`src/rtl/pipe_pkg.sv`:
```
// Shared pipeline definitions: datapath widths and the control bundle
// carried from EX through MEM towards write-back.
package pipe_pkg;

    localparam int DATA_W     = 16;
    localparam int REG_ADDR_W = 3;

    typedef struct packed {
        logic                  mem_r;
        logic                  mem_w;
        logic                  wb_sel;
        logic                  reg_write;
        logic [REG_ADDR_W-1:0] rd;
    } ex_mem_ctrl_t;

    localparam ex_mem_ctrl_t BUBBLE_CTRL = '0;

endpackage

```
`src/rtl/sat_counter.sv`:
```
// Up-counter that sticks at all-ones; reset and clear both zero it, and clear
// beats a simultaneous increment.
module sat_counter #(
    parameter int CNT_W = 16
) (
    input  logic             clk,
    input  logic             reset,
    input  logic             clr,
    input  logic             inc,
    output logic [CNT_W-1:0] count
);

    always_ff @(posedge clk) begin
        if (reset || clr) begin
            count <= '0;
        end else if (inc && (count != '1)) begin
            count <= count + CNT_W'(1);
        end
    end

endmodule

```
`src/rtl/ex_mem_pipe_reg.sv`:
```
// EX/MEM pipeline register with stall, flush, valid-gated memory strobes,
// forwarding/hazard taps, occupancy counters and a sticky illegal-control flag.
module ex_mem_pipe_reg #(
    parameter int DATA_W     = pipe_pkg::DATA_W,
    parameter int REG_ADDR_W = pipe_pkg::REG_ADDR_W,
    parameter int CNT_W      = 16
) (
    input  logic                  clk,
    input  logic                  reset,
    input  logic                  stall,
    input  logic                  flush,
    input  logic                  ex_valid,
    input  logic [DATA_W-1:0]     ex_alu_out,
    input  logic [DATA_W-1:0]     ex_store_data,
    input  logic                  ex_mem_r,
    input  logic                  ex_mem_w,
    input  logic                  ex_wb_sel,
    input  logic                  ex_reg_write,
    input  logic [REG_ADDR_W-1:0] ex_rd,
    input  logic                  cnt_clear,
    output logic [DATA_W-1:0]     mem_address,
    output logic [DATA_W-1:0]     mem_data_in,
    output logic                  mem_r,
    output logic                  mem_w,
    output logic                  mem_wb_sel,
    output logic                  mem_reg_write,
    output logic [REG_ADDR_W-1:0] mem_rd,
    output logic                  mem_valid,
    output logic [DATA_W-1:0]     fwd_data,
    output logic                  fwd_load,
    output logic [CNT_W-1:0]      retired_cnt,
    output logic [CNT_W-1:0]      bubble_cnt,
    output logic                  err_sticky
);

    import pipe_pkg::*;

    localparam int CTRL_RD_W = $bits(ex_mem_ctrl_t) - 4;

    logic               valid_q;
    logic [DATA_W-1:0]  alu_q;
    logic [DATA_W-1:0]  store_q;
    ex_mem_ctrl_t       ctrl_q;
    ex_mem_ctrl_t       ctrl_d;
    logic               err_q;

    logic               load;
    logic               illegal;
    logic               retired_inc;
    logic               bubble_inc;

    always_comb begin
        ctrl_d           = BUBBLE_CTRL;
        ctrl_d.mem_r     = ex_mem_r;
        ctrl_d.mem_w     = ex_mem_w;
        ctrl_d.wb_sel    = ex_wb_sel;
        ctrl_d.reg_write = ex_reg_write;
        ctrl_d.rd        = CTRL_RD_W'(ex_rd);
    end

    assign load        = !flush && !stall;
    assign illegal     = ex_valid && ex_mem_r && ex_mem_w;
    assign retired_inc = load && ex_valid && !illegal;
    // Illegal captures are stored as bubbles, so they count as bubbles too.
    assign bubble_inc  = flush || (load && (!ex_valid || illegal));

    always_ff @(posedge clk) begin
        if (reset) begin
            valid_q <= 1'b0;
            alu_q   <= '0;
            store_q <= '0;
            ctrl_q  <= BUBBLE_CTRL;
            err_q   <= 1'b0;
        end else if (flush) begin
            valid_q <= 1'b0;
            alu_q   <= '0;
            store_q <= '0;
            ctrl_q  <= BUBBLE_CTRL;
        end else if (!stall) begin
            if (illegal) begin
                valid_q <= 1'b0;
                alu_q   <= '0;
                store_q <= '0;
                ctrl_q  <= BUBBLE_CTRL;
                err_q   <= 1'b1;
            end else begin
                valid_q <= ex_valid;
                alu_q   <= ex_alu_out;
                store_q <= ex_store_data;
                ctrl_q  <= ctrl_d;
            end
        end
    end

    sat_counter #(.CNT_W(CNT_W)) u_retired_cnt (
        .clk   (clk),
        .reset (reset),
        .clr   (cnt_clear),
        .inc   (retired_inc),
        .count (retired_cnt)
    );

    sat_counter #(.CNT_W(CNT_W)) u_bubble_cnt (
        .clk   (clk),
        .reset (reset),
        .clr   (cnt_clear),
        .inc   (bubble_inc),
        .count (bubble_cnt)
    );

    assign mem_address   = alu_q;
    assign mem_data_in   = store_q;
    assign mem_r         = ctrl_q.mem_r && valid_q;
    assign mem_w         = ctrl_q.mem_w && valid_q;
    assign mem_wb_sel    = ctrl_q.wb_sel;
    assign mem_reg_write = ctrl_q.reg_write && valid_q;
    assign mem_rd        = REG_ADDR_W'(ctrl_q.rd);
    assign mem_valid     = valid_q;
    assign fwd_data      = alu_q;
    assign fwd_load      = ctrl_q.mem_r && valid_q;
    assign err_sticky    = err_q;

endmodule
```
`config.mk`:
```
export PLATFORM = asap7
export DESIGN_NAME = ex_mem_pipe_reg
export DESIGN_NICKNAME = d
export VERILOG_FILES = /design/src/rtl/pipe_pkg.sv /design/src/rtl/sat_counter.sv /design/src/rtl/ex_mem_pipe_reg.sv
export SDC_FILE = /design/constraint.sdc
export NUM_CORES = 1
export LEC_CHECK = 0
export BUFFER_PORTS_ARGS = -buffer_cell BUFx2_ASAP7_75t_R
export CORE_MARGIN = 2.5
export CORE_UTILIZATION = 29
export CORNER = TC
export DETAILED_ROUTE_END_ITERATION = 12
export PLACE_DENSITY = 0.52
export SETUP_SLACK_MARGIN = 30.0
export SLEW_MARGIN = 20
export SYNTH_ARGS = -nofsm -noshare
export SYNTH_HDL_FRONTEND = slang
export SYNTH_SLANG_ARGS = --single-unit
```
`constraint.sdc`:
```
# times in ps, capacitances in fF
create_clock -name clk -period 340 [get_ports clk]
set_input_delay 34 -clock clk [delete_from_list [all_inputs] [get_ports clk]]
set_output_delay 34 -clock clk [all_outputs]
set_load 2 [all_outputs]
```
==> results.toml, run 1 <==
[worst_setup_path]
path_cells = "OR4x1, OR2x2, OR4x1, OR4x1, AOI21x1"
r2r_start = "u_retired_cnt.count[2]$_SDFFE_PP0P_"
path_depth = 5
crit_family = "simple AND/OR/NAND/NOR gates"
crit_top_cell = "OR4x1"
rrSetupSlack_ps = 52
cp-start-kind = "register"
worstSetupPathType = "reg2reg"
critPathBufInv = 0
reg2reg_depth = 5
critPathMaxStageDelay_ps = 67
required_ps = 389
crit_path_max_fanout = 10
cp.arrival_ps = 337
r2r-end = "u_retired_cnt.count[15]$_SDFFE_PP0P_"
crit_start = "u_retired_cnt.count[2]$_SDFFE_PP0P_"
cpMaxStageDelayCell = "DFFHQNx1"
cp-end-kind = "register"
endpoint = "u_retired_cnt.count[15]$_SDFFE_PP0P_"

[pwr]
power_density_mw_per_mm2 = 7409
leakage_nw = 61.14
max-vdd-ir-drop_mv = 1.649
total_power_mw = 0.4781

[route]
drtPass1Iterations = 4
drt-total-wl_um = 1418
drc = 0
vias_per_cell = 6.205
postRouteAntennaNets = 0
initialDrtViolationCount = 90
wl_per_cell_um = 2.136
vias = 4120

[sta]
fin_worst_skew_ps = 4.100
worst_pin_slew_ps = 181.9
min_period_over_period = 0.8466
period_needed_ps = 287.8
rsz0062_at_grt = "false"
setup_tns_ps = 0
max_slew_margin = 0.4314
finalSetupViolations = 0
slew_viol_final = 0
max_freq_ghz = 3.474
hold_viol = 0

[layout]
antenna_cells = 0
final_layout_size_suffix_gt1_frac = 0.4276
nets = 606
final_common_cell = "BUFx2"
synthToLayoutAreaGrowth_pct = 21.79
num-fill-cells = 918
stdcell_count = 664
final_cell_mix = "BUFx2, INVx1, DFFHQNx1"

[place]
io_buffers = 134
dp_hpwl_um = 1103
place_congestion = 0.5280
placed_cells = 646

[synth]
synth_compound_area_frac = 0.1698
synth_top_cell_area_share = 0.4018
syn_inst = 452
yosys.area_share.simple = 0.2895
synth_xor_xnor_area_share = 0.01513
synth_area_um2 = 52.98
yosys.area.top_type = "DFFHQNx1"
ys_types = 30
syn-mean-instance-area_um2 = 0.1172
syn-num-nets = 497
ys_ff_latch = 73
yosys-top-cells-area = "DFFHQNx1, AND3x1, AO21x1"
ys.warnings.count = 1
synth_comb_area_leader = "simple AND/OR/NAND/NOR gates"
yosysSeqAreaShare = 0.4018
synthAdderAreaFrac = 0

[die]
pin_count = 135
die_area_um2 = 342.8
core_area_um2 = 177.9
die_x_um = 18.52
start_util = 0.2978
num_rows = 49
die_y_um = 18.52

[global_routing]
grtUsageTotal = 0.04922
grt_max_degree = 42
grt_first_pass_wirelength_um = 2128
grt_pass1_vias = 3879
overflow = 0

[clock_network]
cts.clk_slew.worst_paths_ps = 23
cts_tree = "built"
cts-root-buf = "BUFx4"
worstSkewPairLatency_ps = 63
cts_buffers = 9
clock-sinks = 73
clock_path_buffers = 2
cts_htree_levels = 3
postCtsSetupRepairBufs = 0

[status]
status = "completed"

[flow_run]
drv_cap = 0

[worst_hold_path]
hold_class = "in2reg"
-- metal layers --
metal | track usage | up-vias | routed length, um
M7 | 0 | - | 0
M6 | 0 | 0 | 0
M5 | 0.02555 | 0 | 96
M4 | 0.03169 | 74 | 173
M3 | 0.07862 | 223 | 553
M2 | 0.1089 | 2144 | 595
M1 | - | 1679 | -
-- repair_timing --
item | 4_1_cts | 5_1_grt
endpoints found under the hold margin | 2 | 0
hold buffers | 2 | 0
resized for setup | 0 | 0
endpoints found under the setup margin | 0 | 0
-- state kept, by name, indices dropped and copies added (netlist names) --
register / count
ctrl_q: 3
err_sticky: 1
fwd_data: 16
mem_data_in: 16
mem_rd: 3
mem_valid: 1
mem_wb_sel: 1
u_bubble_cnt.count: 16
u_retired_cnt.count: 16
-- stage by stage --
| step | hold WS [ps] | utilization | worst slack, ps | area, um^2 |
|---|---|---|---|---|
| after floorplan | 28.71 | - | 70.44 | 52.98 |
| after global placement | 53.39 | 0.3534 | 52.77 | 62.87 |
| after detailed placement | 53.39 | 0.3534 | 49.63 | 62.87 |
| after CTS | 2.061 | 0.3628 | 50.71 | 64.53 |
| after global routing | 1.303 | 0.3628 | 44.70 | 64.53 |
| final | 3.555 | 0.3628 | 52.16 | 64.53 |
-- power breakdown --
group | internal (mW) | switching, mW | leakage (nW) | total (mW)
combinational | 0.0309 | 0.0310 | 43.4 | 0.0620
sequential | 0.258 | 0.00177 | 16.1 | 0.260
clock | 0.0691 | 0.0868 | 1.71 | 0.156
total | 0.358 | 0.120 | 61.1 | 0.478
-- worst reg2reg max path, stage by stage, from the launching register on --
cell and delay, ps:
DFFHQNx1 67, OR4x1 47, OR2x2 32, OR4x1 66, OR4x1 49, AOI21x1 13
-- worst min-delay path by stage --
| stage | startpoint | end | slack (ps) | depth (start not counted) |
|---|---|---|---|---|
| global placement | err_sticky$_SDFFE_PP0P_ | err_sticky$_SDFFE_PP0P_ | 53 | 1 |
| global route | reset | err_sticky$_SDFFE_PP0P_ | 1 | 3 |
| CTS | reset | err_sticky$_SDFFE_PP0P_ | 2 | 3 |
| floorplan | reset | err_sticky$_SDFFE_PP0P_ | 29 | 1 |
| finish | reset | err_sticky$_SDFFE_PP0P_ | 4 | 3 |
| detailed placement | err_sticky$_SDFFE_PP0P_ | err_sticky$_SDFFE_PP0P_ | 53 | 1 |
-- cell type report --
cell class / count / area (um^2) / area share
Timing Repair Buffer: 140 / 10.32 / 0.1600
Inverter: 78 / 3.412 / 0.05287
Tap cell: 98 / 2.858 / 0.04428
Multi-Input combinational cell: 259 / 25.14 / 0.3895
Sequential cell: 73 / 21.29 / 0.3299
Clock inverter: 2 / 0.1458 / 0.002259
Clock buffer: 14 / 1.371 / 0.02124
-- cell usage after synthesis --
library cell	count
AND2x2	47
AND2x4	1
AND3x1	49
AND4x1	5
AND5x1	1
AO21x1	48
AO221x1	1
AO22x1	1
AO31x2	1
AOI211x1	1
AOI21x1	5
AOI221x1	1
BUFx2	40
BUFx3	1
BUFx6f	1
DFFHQNx1	73
INVx1	78
NAND2x1	6
NOR2x1	13
NOR3x1	3
OA211x2	8
OA21x2	11
OA31x2	1
OAI21x1	9
OR2x2	11
OR3x1	12
OR4x1	14
OR4x2	1
OR5x1	4
XNOR2x2	5
-- cells by family (layout without fill, tap and decap cells) --
group                     Yosys count  in the layout
AOI/OAI and AO/OA                  87             87
xor gates and xnor gates            5              5
buffers and inverters             120            234
DFF                                73             73
and+or+nand+nor                   167            167
(Power assumes the default switching activity.)
==> inputs of run 2 (changes only) <==
--- a/config.mk
+++ b/config.mk
@@ -10,7 +10,7 @@
 export CORE_UTILIZATION = 29
 export CORNER = TC
 export DETAILED_ROUTE_END_ITERATION = 12
-export PLACE_DENSITY = 0.52
+export PLACE_DENSITY = 0.54
 export SETUP_SLACK_MARGIN = 30.0
 export SLEW_MARGIN = 20
 export SYNTH_ARGS = -nofsm -noshare
==> constraint.sdc (replaced) <==
# times in ps, capacitances in fF
create_clock -name clk -period 235 [get_ports clk]
set_input_delay 23.5 -clock clk [delete_from_list [all_inputs] [get_ports clk]]
set_output_delay 23.5 -clock clk [all_outputs]
set_load 2 [all_outputs]
==> run 2 against run 1 <==
  * The run now ends with setup timing unresolved
  * Core utilization up 7.3 points
  * Die area stayed put
  * Setup slack got worse by 72 ps
  * Sequential power rose by 45%
  * Fmax increased by 13%
  * Clock skew decreased by 0.50 ps
  * Cell count increased by 14%
  * Via count rose by 11%
  * Combinational power rose by 63%
  * Sequential share of layout area fell by 5.5 points
  * Clock-buffer cell count grew 2
  * Register-to-register slack lost 72 ps
==> results.toml, run 2 (synthesized netlist as in run 1, its figures left out) <==
[global_routing]
grt_max_degree = 41
grtUsageTotal = 0.05264
overflow = 0
grt_first_pass_wirelength_um = 2277
grt_pass1_vias = 4288

[route]
drtPass1Iterations = 2
postRouteAntennaNets = 0
drc = 0
vias = 4554
initialDrtViolationCount = 36
drt-total-wl_um = 1535
wl_per_cell_um = 2.022
vias_per_cell = 6.000

[layout]
final_layout_size_suffix_gt1_frac = 0.5552
final_cell_area_um2 = 77.45
synthToLayoutAreaGrowth_pct = 46.17
register_area_um2 = 21.29
num-fill-cells = 945
multi_input_comb_area_um2 = 25.72
final_cell_mix = "BUFx2, BUFx3, DFFHQNx1"
final_common_cell = "BUFx2"
nets = 701
antenna_cells = 0

[sta]
period_needed_ps = 255.0
worst_pin_slew_ps = 96.42
setup_ws_ps = -19.98
max_slew_margin = 0.6987
hold_viol = 0
min_period_over_period = 1.085
finalSetupViolations = 18
slew_viol_final = 0
rsz0062_at_grt = "true"
max_freq_ghz = 3.922
fin_worst_skew_ps = 3.597

[worst_setup_path]
cp.arrival_ps = 307
crit_family = "simple AND/OR/NAND/NOR gates"
crit_top_cell = "OR4x1"
cp-start-kind = "register"
critPathBufInv = 1
worstSetupPathType = "reg2reg"
required_ps = 287
cp-end-kind = "register"
critPathMaxStageDelay_ps = 56
path_cells = "OR4x1, OR2x2, OR4x1, BUFx6f, XNOR2x2, AND2x2"
cpMaxStageDelayCell = "DFFHQNx1"
crit_path_max_fanout = 9

[clock_network]
clock-sinks = 73
cts.clk_slew.worst_paths_ps = 25
worstSkewPairLatency_ps = 64
cts-root-buf = "BUFx4"
clock_path_buffers = 2
cts_tree = "built"
cts_buffers = 9
cts_htree_levels = 3

[place]
io_buffers = 134
place_congestion = 0.5405
dp_hpwl_um = 1184
dp_worst_setup_slack_ps = -23.03
placed_area_um2 = 68.44

[die]
start_util = 0.2978
core_area_um2 = 177.9
pin_count = 135
die_x_um = 18.52
die_area_um2 = 342.8
num_rows = 49
die_y_um = 18.52

[worst_hold_path]
hold_class = "in2reg"

[pwr]
power_density_mw_per_mm2 = 10830
max-vdd-ir-drop_mv = 4.448
total_power_mw = 0.8386
leakage_nw = 91.47

[status]
status = "finished, violations left"
violations = "setup timing"

[flow_run]
drv_cap = 0
-- run 2: cell types whose count changed in the layout (fill, tap and decap cells not counted), moves of 2 or more --
cell    change
BUFx2      -27
OR4x2       +2
BUFx3      +85
BUFx10      +4
INVx4       +5
NOR2x2      +2
BUFx6f     +33
INVx2      +10
INVx1      -24
BUFx24      +2
INVx3       +7
OR4x1       -2
NOR2x1      -2
-- run 2: what timing repair did --
item / 4_1_cts / 5_1_grt
pin swaps: 26 / 10
hold endpoints to repair: 2 / 5
hold buffers: 3 / 5
gates resized for setup: 49 / 62
gates cloned: 1 / 0
setup buffers: 17 / 13
endpoints found under the setup margin: 54 / 66
-- run 2: worst reg2reg max path: cells and delay by family, from the launching register on --
family                 cells  stage delay, ps
flip-flops                 1              56
AND/OR/NAND/NOR            4             131
buffers and inverters      1              25
XOR/XNOR                   1              31
-- run 2: where the power goes --
part / leakage, nW / internal (mW) / switching (mW)
clock: 3.80 / 0.228 / 0.134
sequential: 16.1 / 0.374 / 0.00245
combinational: 71.6 / 0.0534 / 0.0474
total: 91.5 / 0.655 / 0.183
-- run 2: worst paths after layout --
| path | startpoint | end | slack [ps] | depth (start not counted) |
|---|---|---|---|---|
| worst min-delay path | ex_store_data[10] | mem_data_in[10]$_SDFFE_PP0N_ | 6 | 4 |
| worst max-delay path | u_retired_cnt.count[5]$_SDFFE_PP0P_ | u_retired_cnt.count[8]$_SDFFE_PP0P_ | -20 | 6 |
| worst min register to register | err_sticky$_SDFFE_PP0P_ | err_sticky$_SDFFE_PP0P_ | 55 | 1 |
| worst max register to register | u_retired_cnt.count[5]$_SDFFE_PP0P_ | u_retired_cnt.count[8]$_SDFFE_PP0P_ | -20 | 6 |
-- run 2: cell type report --
| type | count | area share |
|---|---|---|
| sequential | 73 | 0.2748 |
| inverter | 78 | 0.05215 |
| timing repair buffer | 234 | 0.2694 |
| clock buffer | 16 | 0.03464 |
| multi-input combinational | 260 | 0.3321 |
| tap | 98 | 0.03690 |
-- run 2: per-layer routing --
layer  wire (um)  global-route usage  up-vias
M2           589              0.1096     2326
M5           113             0.02578        2
M3           629             0.08823      269
M4           201             0.03771       87
M7             0                   0        -
M1             -                   -     1870
M6             0                   0        0
-- run 2: stage by stage --
| stage | setup TNS, ps | hold slack, ps | cells | util |
|---|---|---|---|---|
| 2_1_floorplan | -238.0 | 18.21 | 452 | - |
| 3_3_place_gp | -168.2 | 43.99 | 704 | 0.3847 |
| 3_5_place_dp | -210.4 | 44.94 | 704 | 0.3847 |
| 4_1_cts | -183.9 | 0.2954 | 741 | 0.4163 |
| 5_1_grt | -280.4 | 0.5511 | 759 | 0.4354 |
| 6_report | -161.5 | 6.071 | 759 | 0.4354 |
==> inputs of run 3 (changes only) <==
--- a/config.mk
+++ b/config.mk
@@ -10,7 +10,7 @@
 export CORE_UTILIZATION = 29
 export CORNER = TC
 export DETAILED_ROUTE_END_ITERATION = 12
-export PLACE_DENSITY = 0.54
+export PLACE_DENSITY = 0.52
 export SETUP_SLACK_MARGIN = 30.0
 export SLEW_MARGIN = 20
 export SYNTH_ARGS = -nofsm -noshare
==> constraint.sdc (replaced) <==
# times in ps, capacitances in fF
create_clock -name clk -period 310 [get_ports clk]
set_input_delay 31 -clock clk [delete_from_list [all_inputs] [get_ports clk]]
set_output_delay 31 -clock clk [all_outputs]
set_load 2 [all_outputs]
==> run 3 against run 2 <==
  * The flow now finishes without violations
  * Total power decreased by 37%
  * Die area stayed put
  * Sequential power decreased by 24%
  * Routed wire length is 8.4% lower
  * Global-route usage fell by 0.34 points
  * Non-clock buffer count fell by 83
  * Clock skew increased by 0.42 ps
  * Fmax fell by 6.5%
  * Clock-buffer cell count shrank 4
  * Core utilization fell by 6.7 points
  * Flip-flop and latch count unchanged
==> results.toml, run 3 (synthesized netlist as in run 1, its figures left out) <==
[pwr]
power_density_mw_per_mm2 = 8126
combPwrFrac = 0.129
p_sw_frac = 0.2566
leakage_nw = 63.12
total_power_mw = 0.5323
seqPwrFrac = 0.536
switching_power_mw = 0.1366
internal_power_mw = 0.3956
max-vdd-ir-drop_mv = 2.334
clkPwrFrac = 0.335

[worst_setup_path]
required_ps = 361
crit_path_max_fanout = 10
cpMaxStageDelayCell = "OR4x2"
rrSetupSlack_ps = 37
reg2reg_depth = 5
r2r-end = "u_retired_cnt.count[15]$_SDFFE_PP0P_"
cp.arrival_ps = 324
worstSetupPathType = "reg2reg"
critPathMaxStageDelay_ps = 62
cp-end-kind = "register"
path_cells = "OR4x1, OR2x2, OR4x2, OR4x1, AOI21x1"
cp-start-kind = "register"
r2r_start = "u_retired_cnt.count[5]$_SDFFE_PP0P_"
crit_top_cell = "OR4x1"

[route]
drtPass1Iterations = 3
drt-total-wl_um = 1406
vias_per_cell = 6.216
drc = 0
vias = 4196
postRouteAntennaNets = 0
wl_per_cell_um = 2.083
initialDrtViolationCount = 120

[place]
placed_area_um2 = 63.60
dp_hpwl_um = 1104
io_buffers = 134
place_congestion = 0.5275
dp_worst_setup_slack_ps = 28.64
placed_cells = 655

[worst_hold_path]
whs_path_depth = 3
hold_class = "in2reg"
hold_path_end = "err_sticky$_SDFFE_PP0P_"
min-delay-start = "flush"

[global_routing]
grt_max_degree = 41
grt_pass1_vias = 3871
grtUsageTotal = 0.04921
overflow = 0
grt_first_pass_wirelength_um = 2129

[layout]
final_cell_area_um2 = 65.51
synthToLayoutAreaGrowth_pct = 23.64
fin_util = 0.3682
nets = 617
final_layout_size_suffix_gt1_frac = 0.4402
final_common_cell = "BUFx2"
final_cell_mix = "BUFx2, INVx1, DFFHQNx1"
stdcell_count = 675
antenna_cells = 0

[sta]
min_period_over_period = 0.8798
max_freq_ghz = 3.666
timing.hold.ws_ps = 7.821
fin_worst_skew_ps = 4.020
finalSetupViolations = 0
setup_ws_ps = 37.26
slew_viol_final = 0
period_needed_ps = 272.7
setup_tns_ps = 0
worst_pin_slew_ps = 135.5
rsz0062_at_grt = "false"
hold_viol = 0
max_slew_margin = 0.5766

[die]
num_rows = 49
die_area_um2 = 342.8
core_area_um2 = 177.9
die_y_um = 18.52
pin_count = 135
start_util = 0.2978
die_x_um = 18.52

[clock_network]
cts_tree = "built"
worstSkewPairLatency_ps = 64
cts_buffers = 9
cts-root-buf = "BUFx4"
clock-sinks = 73
cts.clk_slew.worst_paths_ps = 23
cts_htree_levels = 3
clock_path_buffers = 2

[flow_run]
drv_cap = 0

[status]
status = "completed"
==> run 3: cell count changes in the layout (fill, tap and decap cells not counted), moves of 6 or more <==
| cell | change |
|---|---|
| BUFx2 | +27 |
| INVx3 | -6 |
| INVx1 | +24 |
| INVx2 | -10 |
| BUFx3 | -74 |
| BUFx6f | -34 |
==> run 3: power groups by stage <==
stage	sequential (mW)	combinational, mW	clock (mW)
2_1_floorplan	0.297	0.0491	0
5_1_grt	0.285	0.0727	0.192
3_5_place_dp	0.297	0.0686	0
4_1_cts	0.285	0.0698	0.185
6_report	0.285	0.0686	0.178
3_3_place_gp	0.297	0.0686	0
==> run 3: metal layers <==
metal,routed length (um),track usage,up-vias,part of all wire
M1,-,-,1701,-
M2,584,0.1089,2186,0.42
M3,550,0.07914,240,0.39
M4,178,0.03567,69,0.13
M5,92,0.02065,0,0.065
M6,0,0,0,0
M7,0,0,-,0
==> run 3: layout make-up <==
| class | count | area [um^2] |
|---|---|---|
| Clock buffer | 12 | 1.268 |
| Clock inverter | 4 | 0.3208 |
| Fill cell | 930 | 112.4 |
| Inverter | 78 | 3.412 |
| Multi-Input combinational cell | 259 | 25.15 |
| Sequential cell | 73 | 21.29 |
| Tap cell | 98 | 2.858 |
| Timing Repair Buffer | 151 | 11.21 |
==> run 3: how the worst max path moves through the flow <==
stage	startpoint	to	slack (ps)
after floorplan	u_retired_cnt.count[4]$_SDFFE_PP0P_	u_retired_cnt.count[15]$_SDFFE_PP0P_	40
after global placement	u_retired_cnt.count[5]$_SDFFE_PP0P_	u_retired_cnt.count[15]$_SDFFE_PP0P_	33
after detailed placement	u_retired_cnt.count[5]$_SDFFE_PP0P_	u_retired_cnt.count[15]$_SDFFE_PP0P_	29
after CTS	u_retired_cnt.count[9]$_SDFFE_PP0P_	u_retired_cnt.count[14]$_SDFFE_PP0P_	37
after global routing	u_retired_cnt.count[5]$_SDFFE_PP0P_	u_retired_cnt.count[15]$_SDFFE_PP0P_	31
final	u_retired_cnt.count[5]$_SDFFE_PP0P_	u_retired_cnt.count[15]$_SDFFE_PP0P_	37
==> run 3: timing repair <==
| action | 4_1_cts | 5_1_grt |
|---|---|---|
| gates cloned | 0 | 0 |
| hold buffers | 3 | 0 |
| setup buffers | 0 | 1 |
| endpoints found under the hold margin | 2 | 0 |
| resized for setup | 1 | 0 |
| endpoints found under the setup margin | 1 | 1 |
==> run 3: worst max-delay path: cells and delay by family, from the launching register on <==
family / cells / cell delay (ps)
simple gates: 4 / 185
flops: 1 / 62
compound gates: 1 / 13
